`config.mk`:
```
export PLATFORM = ihp-sg13g2
export DESIGN_NAME = bram_arbiter
export DESIGN_NICKNAME = d
export VERILOG_FILES = /design/src/rtl/soc_bus_pkg.sv /design/src/rtl/rr_arb2.sv /design/src/rtl/bram_arbiter.sv
export SDC_FILE = /design/constraint.sdc
export NUM_CORES = 1
export LEC_CHECK = 0
export ABC_AREA = 1
export BUFFER_PORTS_ARGS = -buffer_cell sg13g2_buf_1
export CAP_MARGIN = 5
export CORE_MARGIN = 17
export CORE_UTILIZATION = 40
export CTS_BUF_LIST = sg13g2_buf_8
export DETAILED_ROUTE_END_ITERATION = 6
export PLACE_DENSITY = 0.79
export SLEW_MARGIN = 15
export SYNTH_ARGS = -nofsm -noshare
export SYNTH_HDL_FRONTEND = slang
export SYNTH_SLANG_ARGS = --single-unit
```
`constraint.sdc`:
```
create_clock -name clk -period 1.43 [get_ports clk]
set_input_delay 0.143 -clock clk [delete_from_list [all_inputs] [get_ports clk]]
set_output_delay 0.143 -clock clk [all_outputs]
set_load 0.005 [all_outputs]
```
`src/rtl/soc_bus_pkg.sv`:
```
// Shared bus types for the firmware BRAM path: arbiter state encoding, grant ids,
// request payload and the address range helper.
package soc_bus_pkg;

   localparam int unsigned ADDR_W = 32;
   localparam int unsigned DATA_W = 32;
   localparam int unsigned STRB_W = 4;

   localparam logic [DATA_W-1:0] ERR_WORD_DFLT = 32'hDEAD_BEEF;

   localparam logic GRANT_M0 = 1'b0;
   localparam logic GRANT_M1 = 1'b1;

   typedef enum logic [1:0] {
      ST_IDLE = 2'd0,
      ST_BUSY = 2'd1,
      ST_DONE = 2'd2
   } arb_state_e;

   typedef struct packed {
      logic [ADDR_W-1:0] addr;
      logic [DATA_W-1:0] wdata;
      logic [STRB_W-1:0] wstrb;
   } bus_req_t;

   // Byte address is legal when its word index lies inside the BRAM.
   function automatic logic addr_in_range(input logic [ADDR_W-1:0] addr,
                                          input int unsigned       mem_words);
      logic [ADDR_W-1:0] word_idx;
      word_idx = addr >> 2;
      return word_idx < ADDR_W'(mem_words);
   endfunction

endpackage

```
`src/rtl/rr_arb2.sv`:
```
// Two-way round-robin picker: on a tie the master that was not granted last wins.
// Pure combinational; the caller registers the result.
module rr_arb2
   import soc_bus_pkg::*;
(
   input  logic [1:0] req,
   input  logic       last_grant,
   output logic [1:0] gnt
);

   always_comb begin
      gnt = 2'b00;
      case (req)
         2'b01:   gnt = 2'b01;
         2'b10:   gnt = 2'b10;
         2'b11:   gnt = (last_grant == GRANT_M0) ? 2'b10 : 2'b01;
         default: gnt = 2'b00;
      endcase
   end

endmodule

```
`src/rtl/bram_arbiter.sv`:
```
// Two-master arbiter in front of the single-port firmware BRAM. Forces an idle slave
// cycle between transfers, rejects out-of-range addresses and bounds slave latency.
module bram_arbiter
   import soc_bus_pkg::*;
#(
   parameter int unsigned       MEM_WORDS      = 16384,
   parameter int unsigned       TIMEOUT_CYCLES = 255,
   parameter logic [DATA_W-1:0] ERR_WORD       = ERR_WORD_DFLT
) (
   input  logic              clk,
   input  logic              resetn,

   input  logic              m0_valid,
   output logic              m0_ready,
   input  logic [ADDR_W-1:0] m0_addr,
   input  logic [DATA_W-1:0] m0_wdata,
   input  logic [STRB_W-1:0] m0_wstrb,
   output logic [DATA_W-1:0] m0_rdata,

   input  logic              m1_valid,
   output logic              m1_ready,
   input  logic [ADDR_W-1:0] m1_addr,
   input  logic [DATA_W-1:0] m1_wdata,
   input  logic [STRB_W-1:0] m1_wstrb,
   output logic [DATA_W-1:0] m1_rdata,

   output logic              s_valid,
   input  logic              s_ready,
   output logic [ADDR_W-1:0] s_addr,
   output logic [DATA_W-1:0] s_wdata,
   output logic [STRB_W-1:0] s_wstrb,
   input  logic [DATA_W-1:0] s_rdata,

   output logic              err_sticky,
   input  logic              err_clr
);

   localparam int unsigned TIMER_W = $clog2(TIMEOUT_CYCLES + 2);

   arb_state_e          state_q, state_d;
   bus_req_t            s_req_q, s_req_d;
   logic                s_valid_q, s_valid_d;
   logic                grant_q, grant_d;
   logic                last_grant_q, last_grant_d;
   logic [TIMER_W-1:0]  timer_q, timer_d;
   logic                m0_ready_q, m0_ready_d;
   logic                m1_ready_q, m1_ready_d;
   logic [DATA_W-1:0]   m0_rdata_q, m0_rdata_d;
   logic [DATA_W-1:0]   m1_rdata_q, m1_rdata_d;
   logic                err_q, err_d;

   logic [1:0]          gnt_c;
   bus_req_t            req_c;
   logic                in_range_c;
   logic                timeout_c;
   logic                cmpl_c;
   logic                cmpl_err_c;
   logic                cmpl_gnt_c;
   logic [DATA_W-1:0]   cmpl_data_c;

   rr_arb2 u_rr_arb2 (
      .req        ({m1_valid, m0_valid}),
      .last_grant (last_grant_q),
      .gnt        (gnt_c)
   );

   always_comb begin
      req_c = gnt_c[1] ? bus_req_t'{addr: m1_addr, wdata: m1_wdata, wstrb: m1_wstrb}
                       : bus_req_t'{addr: m0_addr, wdata: m0_wdata, wstrb: m0_wstrb};
   end

   assign in_range_c = addr_in_range(req_c.addr, MEM_WORDS);
   assign timeout_c  = (timer_q == TIMER_W'(TIMEOUT_CYCLES));

   // State register.
   always_ff @(posedge clk or negedge resetn) begin
      if (!resetn) state_q <= ST_IDLE;
      else         state_q <= state_d;
   end

   // Next-state logic.
   always_comb begin
      state_d = state_q;
      case (state_q)
         ST_IDLE: begin
            if (|gnt_c) state_d = in_range_c ? ST_BUSY : ST_DONE;
         end
         ST_BUSY: begin
            if (s_ready || timeout_c) state_d = ST_DONE;
         end
         ST_DONE: state_d = ST_IDLE;
         default: state_d = ST_IDLE;
      endcase
   end

   // Next values of the registered outputs; DONE ignores s_ready since it is the stale BRAM ready.
   always_comb begin
      s_req_d      = s_req_q;
      s_valid_d    = 1'b0;
      grant_d      = grant_q;
      last_grant_d = last_grant_q;
      timer_d      = timer_q;
      m0_ready_d   = 1'b0;
      m1_ready_d   = 1'b0;
      m0_rdata_d   = m0_rdata_q;
      m1_rdata_d   = m1_rdata_q;
      cmpl_c       = 1'b0;
      cmpl_err_c   = 1'b0;
      cmpl_gnt_c   = grant_q;
      cmpl_data_c  = s_rdata;

      case (state_q)
         ST_IDLE: begin
            if (|gnt_c) begin
               grant_d      = gnt_c[1];
               last_grant_d = gnt_c[1];
               s_req_d      = req_c;
               timer_d      = '0;
               if (in_range_c) begin
                  s_valid_d = 1'b1;
               end else begin
                  cmpl_c     = 1'b1;
                  cmpl_err_c = 1'b1;
                  cmpl_gnt_c = gnt_c[1];
               end
            end
         end
         ST_BUSY: begin
            s_valid_d = 1'b1;
            if (s_ready) begin
               cmpl_c = 1'b1;
            end else if (timeout_c) begin
               cmpl_c     = 1'b1;
               cmpl_err_c = 1'b1;
            end else begin
               timer_d = timer_q + TIMER_W'(1);
            end
         end
         default: ;
      endcase

      if (cmpl_c) begin
         s_valid_d = 1'b0;
         if (cmpl_err_c) cmpl_data_c = ERR_WORD;
         if (cmpl_gnt_c == GRANT_M1) begin
            m1_ready_d = 1'b1;
            m1_rdata_d = cmpl_data_c;
         end else begin
            m0_ready_d = 1'b1;
            m0_rdata_d = cmpl_data_c;
         end
      end

      if (cmpl_err_c)   err_d = 1'b1;
      else if (err_clr) err_d = 1'b0;
      else              err_d = err_q;
   end

   // Output and datapath registers.
   always_ff @(posedge clk or negedge resetn) begin
      if (!resetn) begin
         s_req_q      <= '0;
         s_valid_q    <= 1'b0;
         grant_q      <= GRANT_M0;
         last_grant_q <= GRANT_M1;
         timer_q      <= '0;
         m0_ready_q   <= 1'b0;
         m1_ready_q   <= 1'b0;
         m0_rdata_q   <= '0;
         m1_rdata_q   <= '0;
         err_q        <= 1'b0;
      end else begin
         s_req_q      <= s_req_d;
         s_valid_q    <= s_valid_d;
         grant_q      <= grant_d;
         last_grant_q <= last_grant_d;
         timer_q      <= timer_d;
         m0_ready_q   <= m0_ready_d;
         m1_ready_q   <= m1_ready_d;
         m0_rdata_q   <= m0_rdata_d;
         m1_rdata_q   <= m1_rdata_d;
         err_q        <= err_d;
      end
   end

   assign s_valid    = s_valid_q;
   assign s_addr     = s_req_q.addr;
   assign s_wdata    = s_req_q.wdata;
   assign s_wstrb    = s_req_q.wstrb;
   assign m0_ready   = m0_ready_q;
   assign m1_ready   = m1_ready_q;
   assign m0_rdata   = m0_rdata_q;
   assign m1_rdata   = m1_rdata_q;
   assign err_sticky = err_q;

endmodule

```
==> run_results.csv, run 1 <==
group,metric,value,unit
power,power.net_switching,3.330,mW
grt,gr-total-overflow,0,
worst_setup_path,cp-end-kind,"register",
place,dp.cells,1222,
synth,yosysSeqAreaShare,55.48,%
sta,hold_violations,0,
sta,slew_headroom,90.32,%
sta,drv_fanout,1,
worst_setup_path,crit_arrival,1820,ps
die,num_rows,47,
clocking,clock_latency,310,ps
cells_and_area,finalNonFillerCells,1307,
sta,rsz0062_at_grt,"yes",
synth,syn_inst,803,
sta,period_share,114.3,%
die,die_w,215.4,microns
synth,ys_top_cells_by_area,"dfrbpq_1, nand2_1, nand3_1, nand2_2, mux2_1",
synth,yosys_warnings,1,
clocking,clkTransAtPathRegs,30,ps
drt,drc_errors,0,
clocking,root_buffer,"buf_8",
worst_setup_path,cp_max_fo,8,
drt,metal3_length,16.68,mm
synth,synth_top_cell_by_area,"dfrbpq_1",
worst_setup_path,worstSetupStartpointType,"register",
synth,synth.distinct_cells,24,
die,die_area,46380,sq um
cells_and_area,diodes,0,
power,power.density,778.3,nW/um^2
sta,clock_skew,8.224,ps
sta,finalSetupTns,-8775,ps
worst_setup_path,crit_path_frequent_cell,"nand2_2",
grt,grt_pass1_wl,51.72,mm
drt,drt_iter0_drc,292,
drt,vias,7109,
power,power_frac_seq,52.8,%
hold_path,hold_path_class,"input pin to register",
cells_and_area,stdcell_area,18760,sq um
die,coreArea,32150,sq um
sta,period_minus_slack,1635,ps
power,power.internal,11.27,mW
worst_setup_path,slowest_delay,190,ps
synth,yosysTopAreaCellShare,55.48,%
synth,synth.avg_cell_area,16.39,sq um
power,clkPwrFrac,26.4,%
sta,final-setup-viol-count,66,
clocking,cts-htree-levels,5,
power,ir_worst_vdd,23.72,mV
cells_and_area,syn_to_final_growth,42.58,%
place,post_dp_cell_area,16620,sq um
power,p_leak,987.9,nW
sta,setup_ws,-204.7,ps
clocking,clock_path_buffers,3,
synth,ys_ff_latch,149,
worst_setup_path,critical_path_buf_inv_count,6,
grt,track_usage,9.731,%
synth,netlist_area,13160,sq um
clocking,clock-sinks,149,
place,pre_cts_slack,-199.9,ps
worst_setup_path,cp_top_family,"simple AND/OR/NAND/NOR gates",
die,initial_core_util,40.93,%
cells_and_area,fill_cells,1678,
worst_setup_path,critPathKind,"register to register",
drt,final_antenna_net_count,0,
synth,synth_ff_type,"dfrbpq_1",
grt,grt_pass1_vias,7585,
sta,maxSlewViolCount,0,
power,p_total,14.60,mW
grt,antenna_found_initial,0,
drt,drt-wirelength-per-cell,26.61,microns
sta,clock.fmax,611.7,MHz
worst_setup_path,critical_path.cell_chain,"inv_4 > buf_1 > a21oi_2 > buf_8 > nand2_1 > nand2_2 > nor2_2 > nand2_2 > nor2_2 > nand2_2 > nand2_2 > o21ai_1 > buf_8 > buf_4 > buf_8 > nand3_1 > nand2_2",
clocking,numCtsBuffers,49,
die,die_h,215.4,microns
power,switching_share,22.80,%
synth,synthTopCellsByCount,"nand2_1, dfrbpq_1, nand3_1",
drt,wl_metal2,17.19,mm
drt,first_pass_iters,4,
drt,vias_per_cell,5.439,
drt,highest_layer,"Metal4",
flow_run,drv_cap,0,
grt,grt_start_max_net_pins,17,
die,pin_count,310,
drt,wl_metal4,909,microns
cells_and_area,drive_gt1_share,22.57,%
sta,worst_pin_slew,242.6,ps
worst_setup_path,slowest_stage,"dfrbpq_2",
die,taps,0,
clocking,cts_tree,"built",
worst_setup_path,required,1610,ps
outcome,outcome,"finished, violations left",
synth,synth.most_common_cell,"nand2_1",
place,portBuffers,309,
drt,drt-total-wl,34.78,mm
outcome,violations,"fanout limit, setup timing",
power,comb_power_share,20.8,%
place,place_hpwl,27.98,mm
place,place.gp.congestion,0.6514,
synth,syn_nets,977,
cells_and_area,nNetsFinal,1471,
## cell families (layout without fill, tap and decap cells)
| kind of cell | count (synthesis) | count (layout) | share of synthesized area, % |
|---|---|---|---|
| simple gates | 502 | 502 | 32.57 |
| buf+inv | 101 | 605 | 7.129 |
| mux | 16 | 16 | 2.206 |
| flops | 149 | 149 | 55.48 |
| compound gates | 35 | 35 | 2.617 |
## timing repair
action / CTS / global route
hold buffers: 1 / 2
resized for setup: 51 / 46
endpoints found under the hold margin: 1 / 2
pin swaps: 32 / 27
setup buffers: 20 / 8
endpoints found under the setup margin: 66 / 72
## cell type report
cell class / count / area, sq um / area share [%]
clock inverters: 12 / 65.32 / 0.3482
inverters: 49 / 288.5 / 1.538
repair buffers: 495 / 4808 / 25.63
clock buffers: 49 / 1156 / 6.161
flip-flops and latches: 149 / 7301 / 38.92
multi-input cells: 553 / 5142 / 27.41
## worst reg2reg max path, stage by stage (launching register included)
cell and delay (ps):
dfrbpq_2 190, inv_4 30, buf_1 70, a21oi_2 100
buf_8 110, nand2_1 70, nand2_2 60, nor2_2 40
nand2_2 40, nor2_2 40, nand2_2 50, nand2_2 100
o21ai_1 90, buf_8 120, buf_4 120, buf_8 80
nand3_1 150, nand2_2 70
## placed cells by master, fill, tap and decap left out, types with 2 or more instances in the layout
cell type / instances
nand3_1: 141
nor3_1: 2
dfrbpq_1: 148
buf_2: 17
buf_16: 10
inv_1: 55
buf_8: 93
nor2_2: 12
nand2b_1: 2
inv_2: 3
nor2_1: 13
o21ai_1: 16
inv_4: 3
nor2b_1: 3
buf_1: 413
dlygate4sd3_1: 3
buf_4: 8
nand2_1: 182
nor2b_2: 7
mux2_1: 16
a21oi_1: 7
nand2_2: 139
a22oi_1: 10
## routing by layer
metal | vias to the layer above | GRT usage [%]
Metal5 | - | 0
Metal1 | 3694 | -
Metal4 | 0 | 0.1523
Metal3 | 156 | 16.70
Metal2 | 3259 | 22.66
## worst paths after layout
path,to,depth (start not counted),slack [ps],from
setup / recovery,m1_rdata[3],17,-200,last_grant_q
hold / removal,s_addr[10],3,20,m0_addr[10]
setup reg to reg,m1_rdata[3],17,-200,last_grant_q
hold reg to reg,m1_rdata[27],2,280,m1_rdata[27]
max in group asynchronous,m1_rdata[22],4,800,resetn
min in group asynchronous,s_addr[8],2,190,resetn
## through the flow
stage	hold WS, ps	utilization, %
after floorplan	240.0	-
after global placement	272.7	51.71
after detailed placement	276.3	51.71
after CTS	2.090	57.31
after global routing	0.9373	58.36
final	19.93	58.36
## registers in the layout, indices dropped and copies added (netlist names)
name          count
err_sticky        1
grant_q           1
last_grant_q      1
m0_rdata         32
m0_ready          1
m1_rdata         32
m1_ready          1
s_addr           32
s_valid           1
s_wdata          32
s_wstrb           4
state_q           2
timer_q           9
## power by group through the flow
stage	combinational [mW]	sequential (mW)	clock [mW]
final	3.04	7.70	3.86
after global routing	3.31	7.79	4.10
after global placement	2.62	7.70	0
after detailed placement	2.69	7.72	0
after CTS	2.89	7.70	3.89
after floorplan	1.26	7.63	0
Note: power is estimated with default switching activity, not from simulation.
==> run 2: changes to the inputs <==
--- a/config.mk
+++ b/config.mk
@@ -6,13 +6,13 @@
 export NUM_CORES = 1
 export LEC_CHECK = 0
 export ABC_AREA = 1
-export BUFFER_PORTS_ARGS = -buffer_cell sg13g2_buf_1
 export CAP_MARGIN = 5
 export CORE_MARGIN = 17
 export CORE_UTILIZATION = 40
-export CTS_BUF_LIST = sg13g2_buf_8
+export CTS_BUF_LIST = sg13g2_buf_2
 export DETAILED_ROUTE_END_ITERATION = 6
-export PLACE_DENSITY = 0.79
+export DONT_BUFFER_PORTS = 1
+export PLACE_DENSITY = 0.68
 export SLEW_MARGIN = 15
 export SYNTH_ARGS = -nofsm -noshare
 export SYNTH_HDL_FRONTEND = slang
==> run 2 against run 1 <==
Compared with the run above: the run ends with hold timing, fanout limit, setup timing unresolved; combinational power fell by 23%; first-iteration DRC count rose by 45%; clock-buffer cell count did not move; sequential share of layout area rose by 1.4 points; wire length rose by 9.7%; register-to-register slack barely moved; largest cell class unchanged; largest power group unchanged.
==> run_results.csv, run 2 (synthesized netlist as in run 1, its figures left out) <==
group,metric,value,unit
sta,clock_skew,23.31,ps
grt,grt_pass1_vias,7233,
cells_and_area,fill_cells,1592,
worst_setup_path,r2r-end,"m1_rdata[16]",
worst_setup_path,crit_arrival,1940,ps
clocking,cts-htree-levels,5,
die,taps,0,
worst_setup_path,rr_startpoint,"last_grant_q",
sta,clock.fmax,614.7,MHz
sta,final-setup-viol-count,67,
worst_setup_path,required,1740,ps
grt,gr-total-overflow,0,
power,p_leak,1053,nW
worst_setup_path,cp-end-kind,"register",
power,switching_share,24.11,%
worst_setup_path,worstSetupStartpointType,"register",
power,power_frac_seq,65.9,%
flow_run,drv_cap,0,
outcome,outcome,"finished, violations left",
sta,maxSlewViolCount,0,
cells_and_area,drive_gt1_share,26.97,%
power,comb_power_share,19.5,%
grt,track_usage,10.50,%
cells_and_area,layout_commonest_cell,"nand2_1",
clocking,clkTransAtPathRegs,70,ps
cells_and_area,diodes,0,
grt,grt_pass1_wl,54.81,mm
grt,grt_start_max_net_pins,150,
die,die_w,215.4,microns
die,coreArea,32150,sq um
drt,drt-wirelength-per-cell,33.07,microns
clocking,numCtsBuffers,49,
sta,worst_pin_slew,585.1,ps
drt,vias_per_cell,6.073,
cells_and_area,finalNonFillerCells,1153,
grt,antenna_found_initial,0,
worst_setup_path,critPathKind,"register to register",
cells_and_area,syn_to_final_growth,37.82,%
clocking,cts_tree,"built",
cells_and_area,nNetsFinal,1318,
drt,vias,7002,
outcome,violations,"hold timing, fanout limit, setup timing",
power,power.density,664.1,nW/um^2
sta,slew_headroom,76.66,%
place,portBuffers,0,
clocking,root_buffer,"buf_2",
drt,drt_iter0_drc,422,
place,dp.cells,883,
worst_setup_path,rr_worst_depth,18,
power,ir_worst_vdd,17.99,mV
clocking,clock_path_buffers,3,
drt,drc_errors,0,
clocking,clock_latency,430,ps
sta,finalSetupTns,-11310,ps
place,pre_cts_slack,-211.5,ps
sta,rsz0062_at_grt,"yes",
worst_setup_path,cp_max_fo,6,
sta,period_minus_slack,1627,ps
place,place_hpwl,23.44,mm
cells_and_area,final_cell_mix,"nand2_1, dlygate4sd3_1, nand2_2, dfrbpq_1, nand3_1",
die,die_area,46380,sq um
cells_and_area,regArea,7303,sq um
sta,hold_violations,63,
power,clkPwrFrac,14.6,%
drt,first_pass_iters,4,
drt,drt-total-wl,38.14,mm
cells_and_area,multi_input_area,5244,sq um
sta,drv_fanout,2,
die,initial_core_util,40.93,%
sta,whs,-127.8,ps
clocking,clock-sinks,149,
worst_setup_path,rrSetupSlack,-200,ps
drt,final_antenna_net_count,0,
hold_path,hold_path_class,"input pin to async pin",
die,pin_count,310,
sta,setup_ws,-196.9,ps
power,power.net_switching,2.903,mW
power,power.internal,9.138,mW
die,die_h,215.4,microns
sta,period_share,113.8,%
die,num_rows,47,
place,place.gp.congestion,0.6544,
## run 2: worst max path at each step
stage / start / end / slack, ps / cells past startpoint
5_1_grt: last_grant_q / m1_rdata[3] / -310 / 18
6_report: last_grant_q / m1_rdata[16] / -200 / 18
4_1_cts: last_grant_q / m1_rdata[7] / -150 / 18
2_1_floorplan: last_grant_q / m0_rdata[17] / -60 / 20
3_3_place_gp: last_grant_q / m0_rdata[8] / -200 / 16
3_5_place_dp: last_grant_q / m0_rdata[4] / -210 / 16
## run 2: critical path, stage by stage, from the launching register on
cell and delay (ps):
dfrbpq_2 220, inv_4 30, a21oi_2 120, buf_2 130, buf_2 80, nand2_2 50
nand2_2 40, nor2_2 30, nand2_2 30, nor2_2 30, nand2_2 50, nand2_2 100
o21ai_1 90, buf_8 120, nand2_2 90, buf_8 120, buf_8 80, nand2_2 30
nand2_2 40
## run 2: layer usage
layer	wire, microns	GRT usage, %	share of wire [%]
Metal5	72	0.02280	0.19
Metal3	17320	17.04	45
Metal4	2643	1.285	6.9
Metal2	18100	24.52	47
## run 2: power by group through the flow
stage | sequential [mW] | combinational [mW] | clock (mW)
global route | 8.04 | 2.54 | 1.96
global placement | 8.01 | 1.58 | 0
finish | 7.94 | 2.35 | 1.76
detailed placement | 7.99 | 1.64 | 0
CTS | 7.94 | 2.12 | 1.77
floorplan | 7.63 | 1.26 | 0
## run 2: timing repair
item	4_1_cts	5_1_grt
setup buffers	53	13
cloned	0	0
pin swaps	28	34
hold buffers	149	12
endpoints found under the setup margin	86	108
hold endpoints to repair	182	31
gates resized for setup	69	60
## run 2: through the flow
step / power, mW / util (%) / area, sq um / hold WS [ps]
2_1_floorplan: 8.886 / - / 13330 / 240.0
3_3_place_gp: 9.594 / 43.29 / 13920 / 256.9
3_5_place_dp: 9.630 / 43.29 / 13920 / 260.3
4_1_cts: 11.83 / 55.07 / 17700 / -152.7
5_1_grt: 12.54 / 56.41 / 18130 / -28.63
6_report: 12.04 / 56.41 / 18130 / -127.8
## run 2: layout make-up
cell class / count / area share (%)
clock buffer: 49 / 2.451
clock inverter: 11 / 0.3302
inverter: 49 / 1.611
multi-input combinational: 553 / 28.91
sequential: 149 / 40.27
timing repair buffer: 342 / 26.42
==> run 3: changes to the inputs <==
--- a/config.mk
+++ b/config.mk
@@ -9,7 +9,6 @@
 export CAP_MARGIN = 5
 export CORE_MARGIN = 17
 export CORE_UTILIZATION = 40
-export CTS_BUF_LIST = sg13g2_buf_2
 export DETAILED_ROUTE_END_ITERATION = 6
 export DONT_BUFFER_PORTS = 1
 export PLACE_DENSITY = 0.68
==> run 3 against run 2 <==
Compared with the run above: the run still ends with hold timing, fanout limit, setup timing unresolved; wire length decreased by 0.16%; sequential power increased by 0.5%; via count decreased by 0.43%; global-route usage increased by 0.091 points; clock-buffer cell count unchanged; critical path depth unchanged; first-iteration DRC count decreased by 1.2%; combinational power decreased by 2%; hold slack improved by 65 ps; die area unchanged; largest cell class unchanged; largest power group unchanged; highest routed layer unchanged.
==> run_results.csv, run 3 (synthesized netlist as in run 1, its figures left out) <==
group,metric,value,unit
outcome,outcome,"finished, violations left",
outcome,violations,"hold timing, fanout limit, setup timing",
clocking,clock_latency,370,ps
cells_and_area,syn_to_final_growth,41.17,%
drt,first_pass_iters,4,
place,place.gp.congestion,0.6544,
worst_setup_path,cp_max_fo,6,
cells_and_area,drive_gt1_share,27.96,%
drt,drt_iter0_drc,417,
die,die_w,215.4,microns
drt,final_antenna_net_count,0,
sta,hold_violations,98,
die,num_rows,47,
sta,period_share,113.9,%
sta,slew_headroom,90.14,%
die,coreArea,32150,sq um
sta,period_minus_slack,1628,ps
cells_and_area,finish.utilization,57.78,%
sta,whs,-62.39,ps
cells_and_area,layout_commonest_cell,"nand2_1",
flow_run,drv_cap,0,
sta,worst_pin_slew,247.3,ps
worst_setup_path,rrSetupSlack,-200,ps
grt,grt_pass1_wl,54.74,mm
worst_setup_path,critical_path.cell_chain,"inv_4 > a21oi_2 > buf_8 > buf_8 > nand2_2 > nand2_2 > nor2_2 > nand2_2 > nor2_2 > nand2_2 > nand2_2 > o21ai_1 > buf_8 > nand2_2 > buf_8 > buf_8 > nand2_1 > nand2_1",
die,die_area,46380,sq um
sta,final-setup-viol-count,67,
sta,clock_skew,5.634,ps
worst_setup_path,slowest_delay,190,ps
place,post_dp_cell_area,13920,sq um
clocking,cts-htree-levels,5,
power,p_total,15.11,mW
grt,grt_pass1_vias,7108,
cells_and_area,diodes,0,
power,p_leak,1047,nW
worst_setup_path,cp-end-kind,"register",
hold_path,hold_path_class,"input pin to async pin",
clocking,clock_path_buffers,3,
drt,vias,6972,
clocking,clkTransAtPathRegs,30,ps
power,power.density,813.2,nW/um^2
worst_setup_path,slowest_stage,"dfrbpq_2",
worst_setup_path,required,1670,ps
grt,track_usage,10.59,%
cells_and_area,fill_cells,1550,
clocking,numCtsBuffers,49,
sta,drv_fanout,1,
sta,rsz0062_at_grt,"yes",
cells_and_area,stdcell_area,18580,sq um
worst_setup_path,worstSetupStartpointType,"register",
place,place_hpwl,23.44,mm
clocking,root_buffer,"buf_8",
worst_setup_path,cp_top_family,"simple AND/OR/NAND/NOR gates",
die,initial_core_util,40.93,%
drt,drc_errors,0,
die,taps,0,
power,ir_worst_vdd,17.01,mV
worst_setup_path,crit_path_frequent_cell,"nand2_2",
drt,vias_per_cell,6.247,
worst_setup_path,critPathKind,"register to register",
worst_setup_path,crit_arrival,1870,ps
cells_and_area,nNetsFinal,1281,
die,pin_count,310,
sta,clock.fmax,614.2,MHz
place,portBuffers,0,
sta,maxSlewViolCount,0,
drt,drt-total-wl,38.08,mm
die,die_h,215.4,microns
grt,gr-total-overflow,0,
drt,drt-wirelength-per-cell,34.12,microns
clocking,clock-sinks,149,
cells_and_area,final_cell_mix,"nand2_1, nand2_2, dfrbpq_1, nand3_1, dlygate4sd3_1",
grt,antenna_found_initial,0,
clocking,cts_tree,"built",
place,dp.cells,883,
cells_and_area,finalNonFillerCells,1116,
sta,setup_ws,-198.1,ps
grt,grt_start_max_net_pins,102,
worst_setup_path,critical_path_buf_inv_count,6,
[run 3: changes by cell type in the layout (fill, tap and decap cells not counted), sizes merged]
cell         previous run  this run
dlygate4sd3           161       118
buf                   230       236
[run 3: final cells by class]
class | count | area [sq um] | share of cell area [%]
Multi-Input combinational cell | 553 | 5236 | 28.19
Clock buffer | 49 | 1504 | 8.097
Inverter | 49 | 292.1 | 1.573
Clock inverter | 11 | 59.88 | 0.3223
Sequential cell | 149 | 7305 | 39.32
Timing Repair Buffer | 305 | 4179 | 22.49
[run 3: layer usage]
metal / up-vias / wire length (microns) / global-route usage (%)
Metal1: 3313 / - / -
Metal2: 3251 / 18030 / 24.67
Metal3: 377 / 17070 / 17.14
Metal4: 31 / 2777 / 1.361
Metal5: - / 201 / 0.07601
[run 3: worst paths after layout]
path,start,to,cells after the start
max,last_grant_q,m1_rdata[16],18
min,resetn,s_wdata[18],0
max reg2reg,last_grant_q,m1_rdata[16],18
min reg2reg,timer_q[8],timer_q[8],1
max in group asynchronous,resetn,m0_rdata[20],4
min in group clk,s_rdata[31],m1_rdata[31],4
[run 3: what timing repair did]
action	in CTS	in global routing
hold buffers	118	0
setup buffers	41	17
gates resized for setup	67	65
cloned	0	0
setup endpoints to repair	76	94
pin swaps	22	37
hold endpoints to repair	77	0
[run 3: power by group]
| group | internal, mW | total, mW | switching (mW) |
|---|---|---|---|
| sequential | 7.20 | 7.98 | 0.782 |
| combinational | 1.23 | 2.30 | 1.07 |
| clock | 3.34 | 4.83 | 1.49 |
| total | 11.8 | 15.1 | 3.34 |
[run 3: worst register-to-register path, delay by kind of cell, from the launching register on]
family	cells	stage delay (ps)
compound gates	2	230
buf+inv	6	540
flops	1	190
simple gates	10	540
[run 3: metrics by stage]
step / TNS (ps) / setup WS (ps)
after floorplan: -1867 / -61.04
after global placement: -10120 / -201.8
after detailed placement: -11010 / -211.5
after CTS: -6636 / -126.4
after global routing: -17850 / -300.6
final: -10580 / -198.1
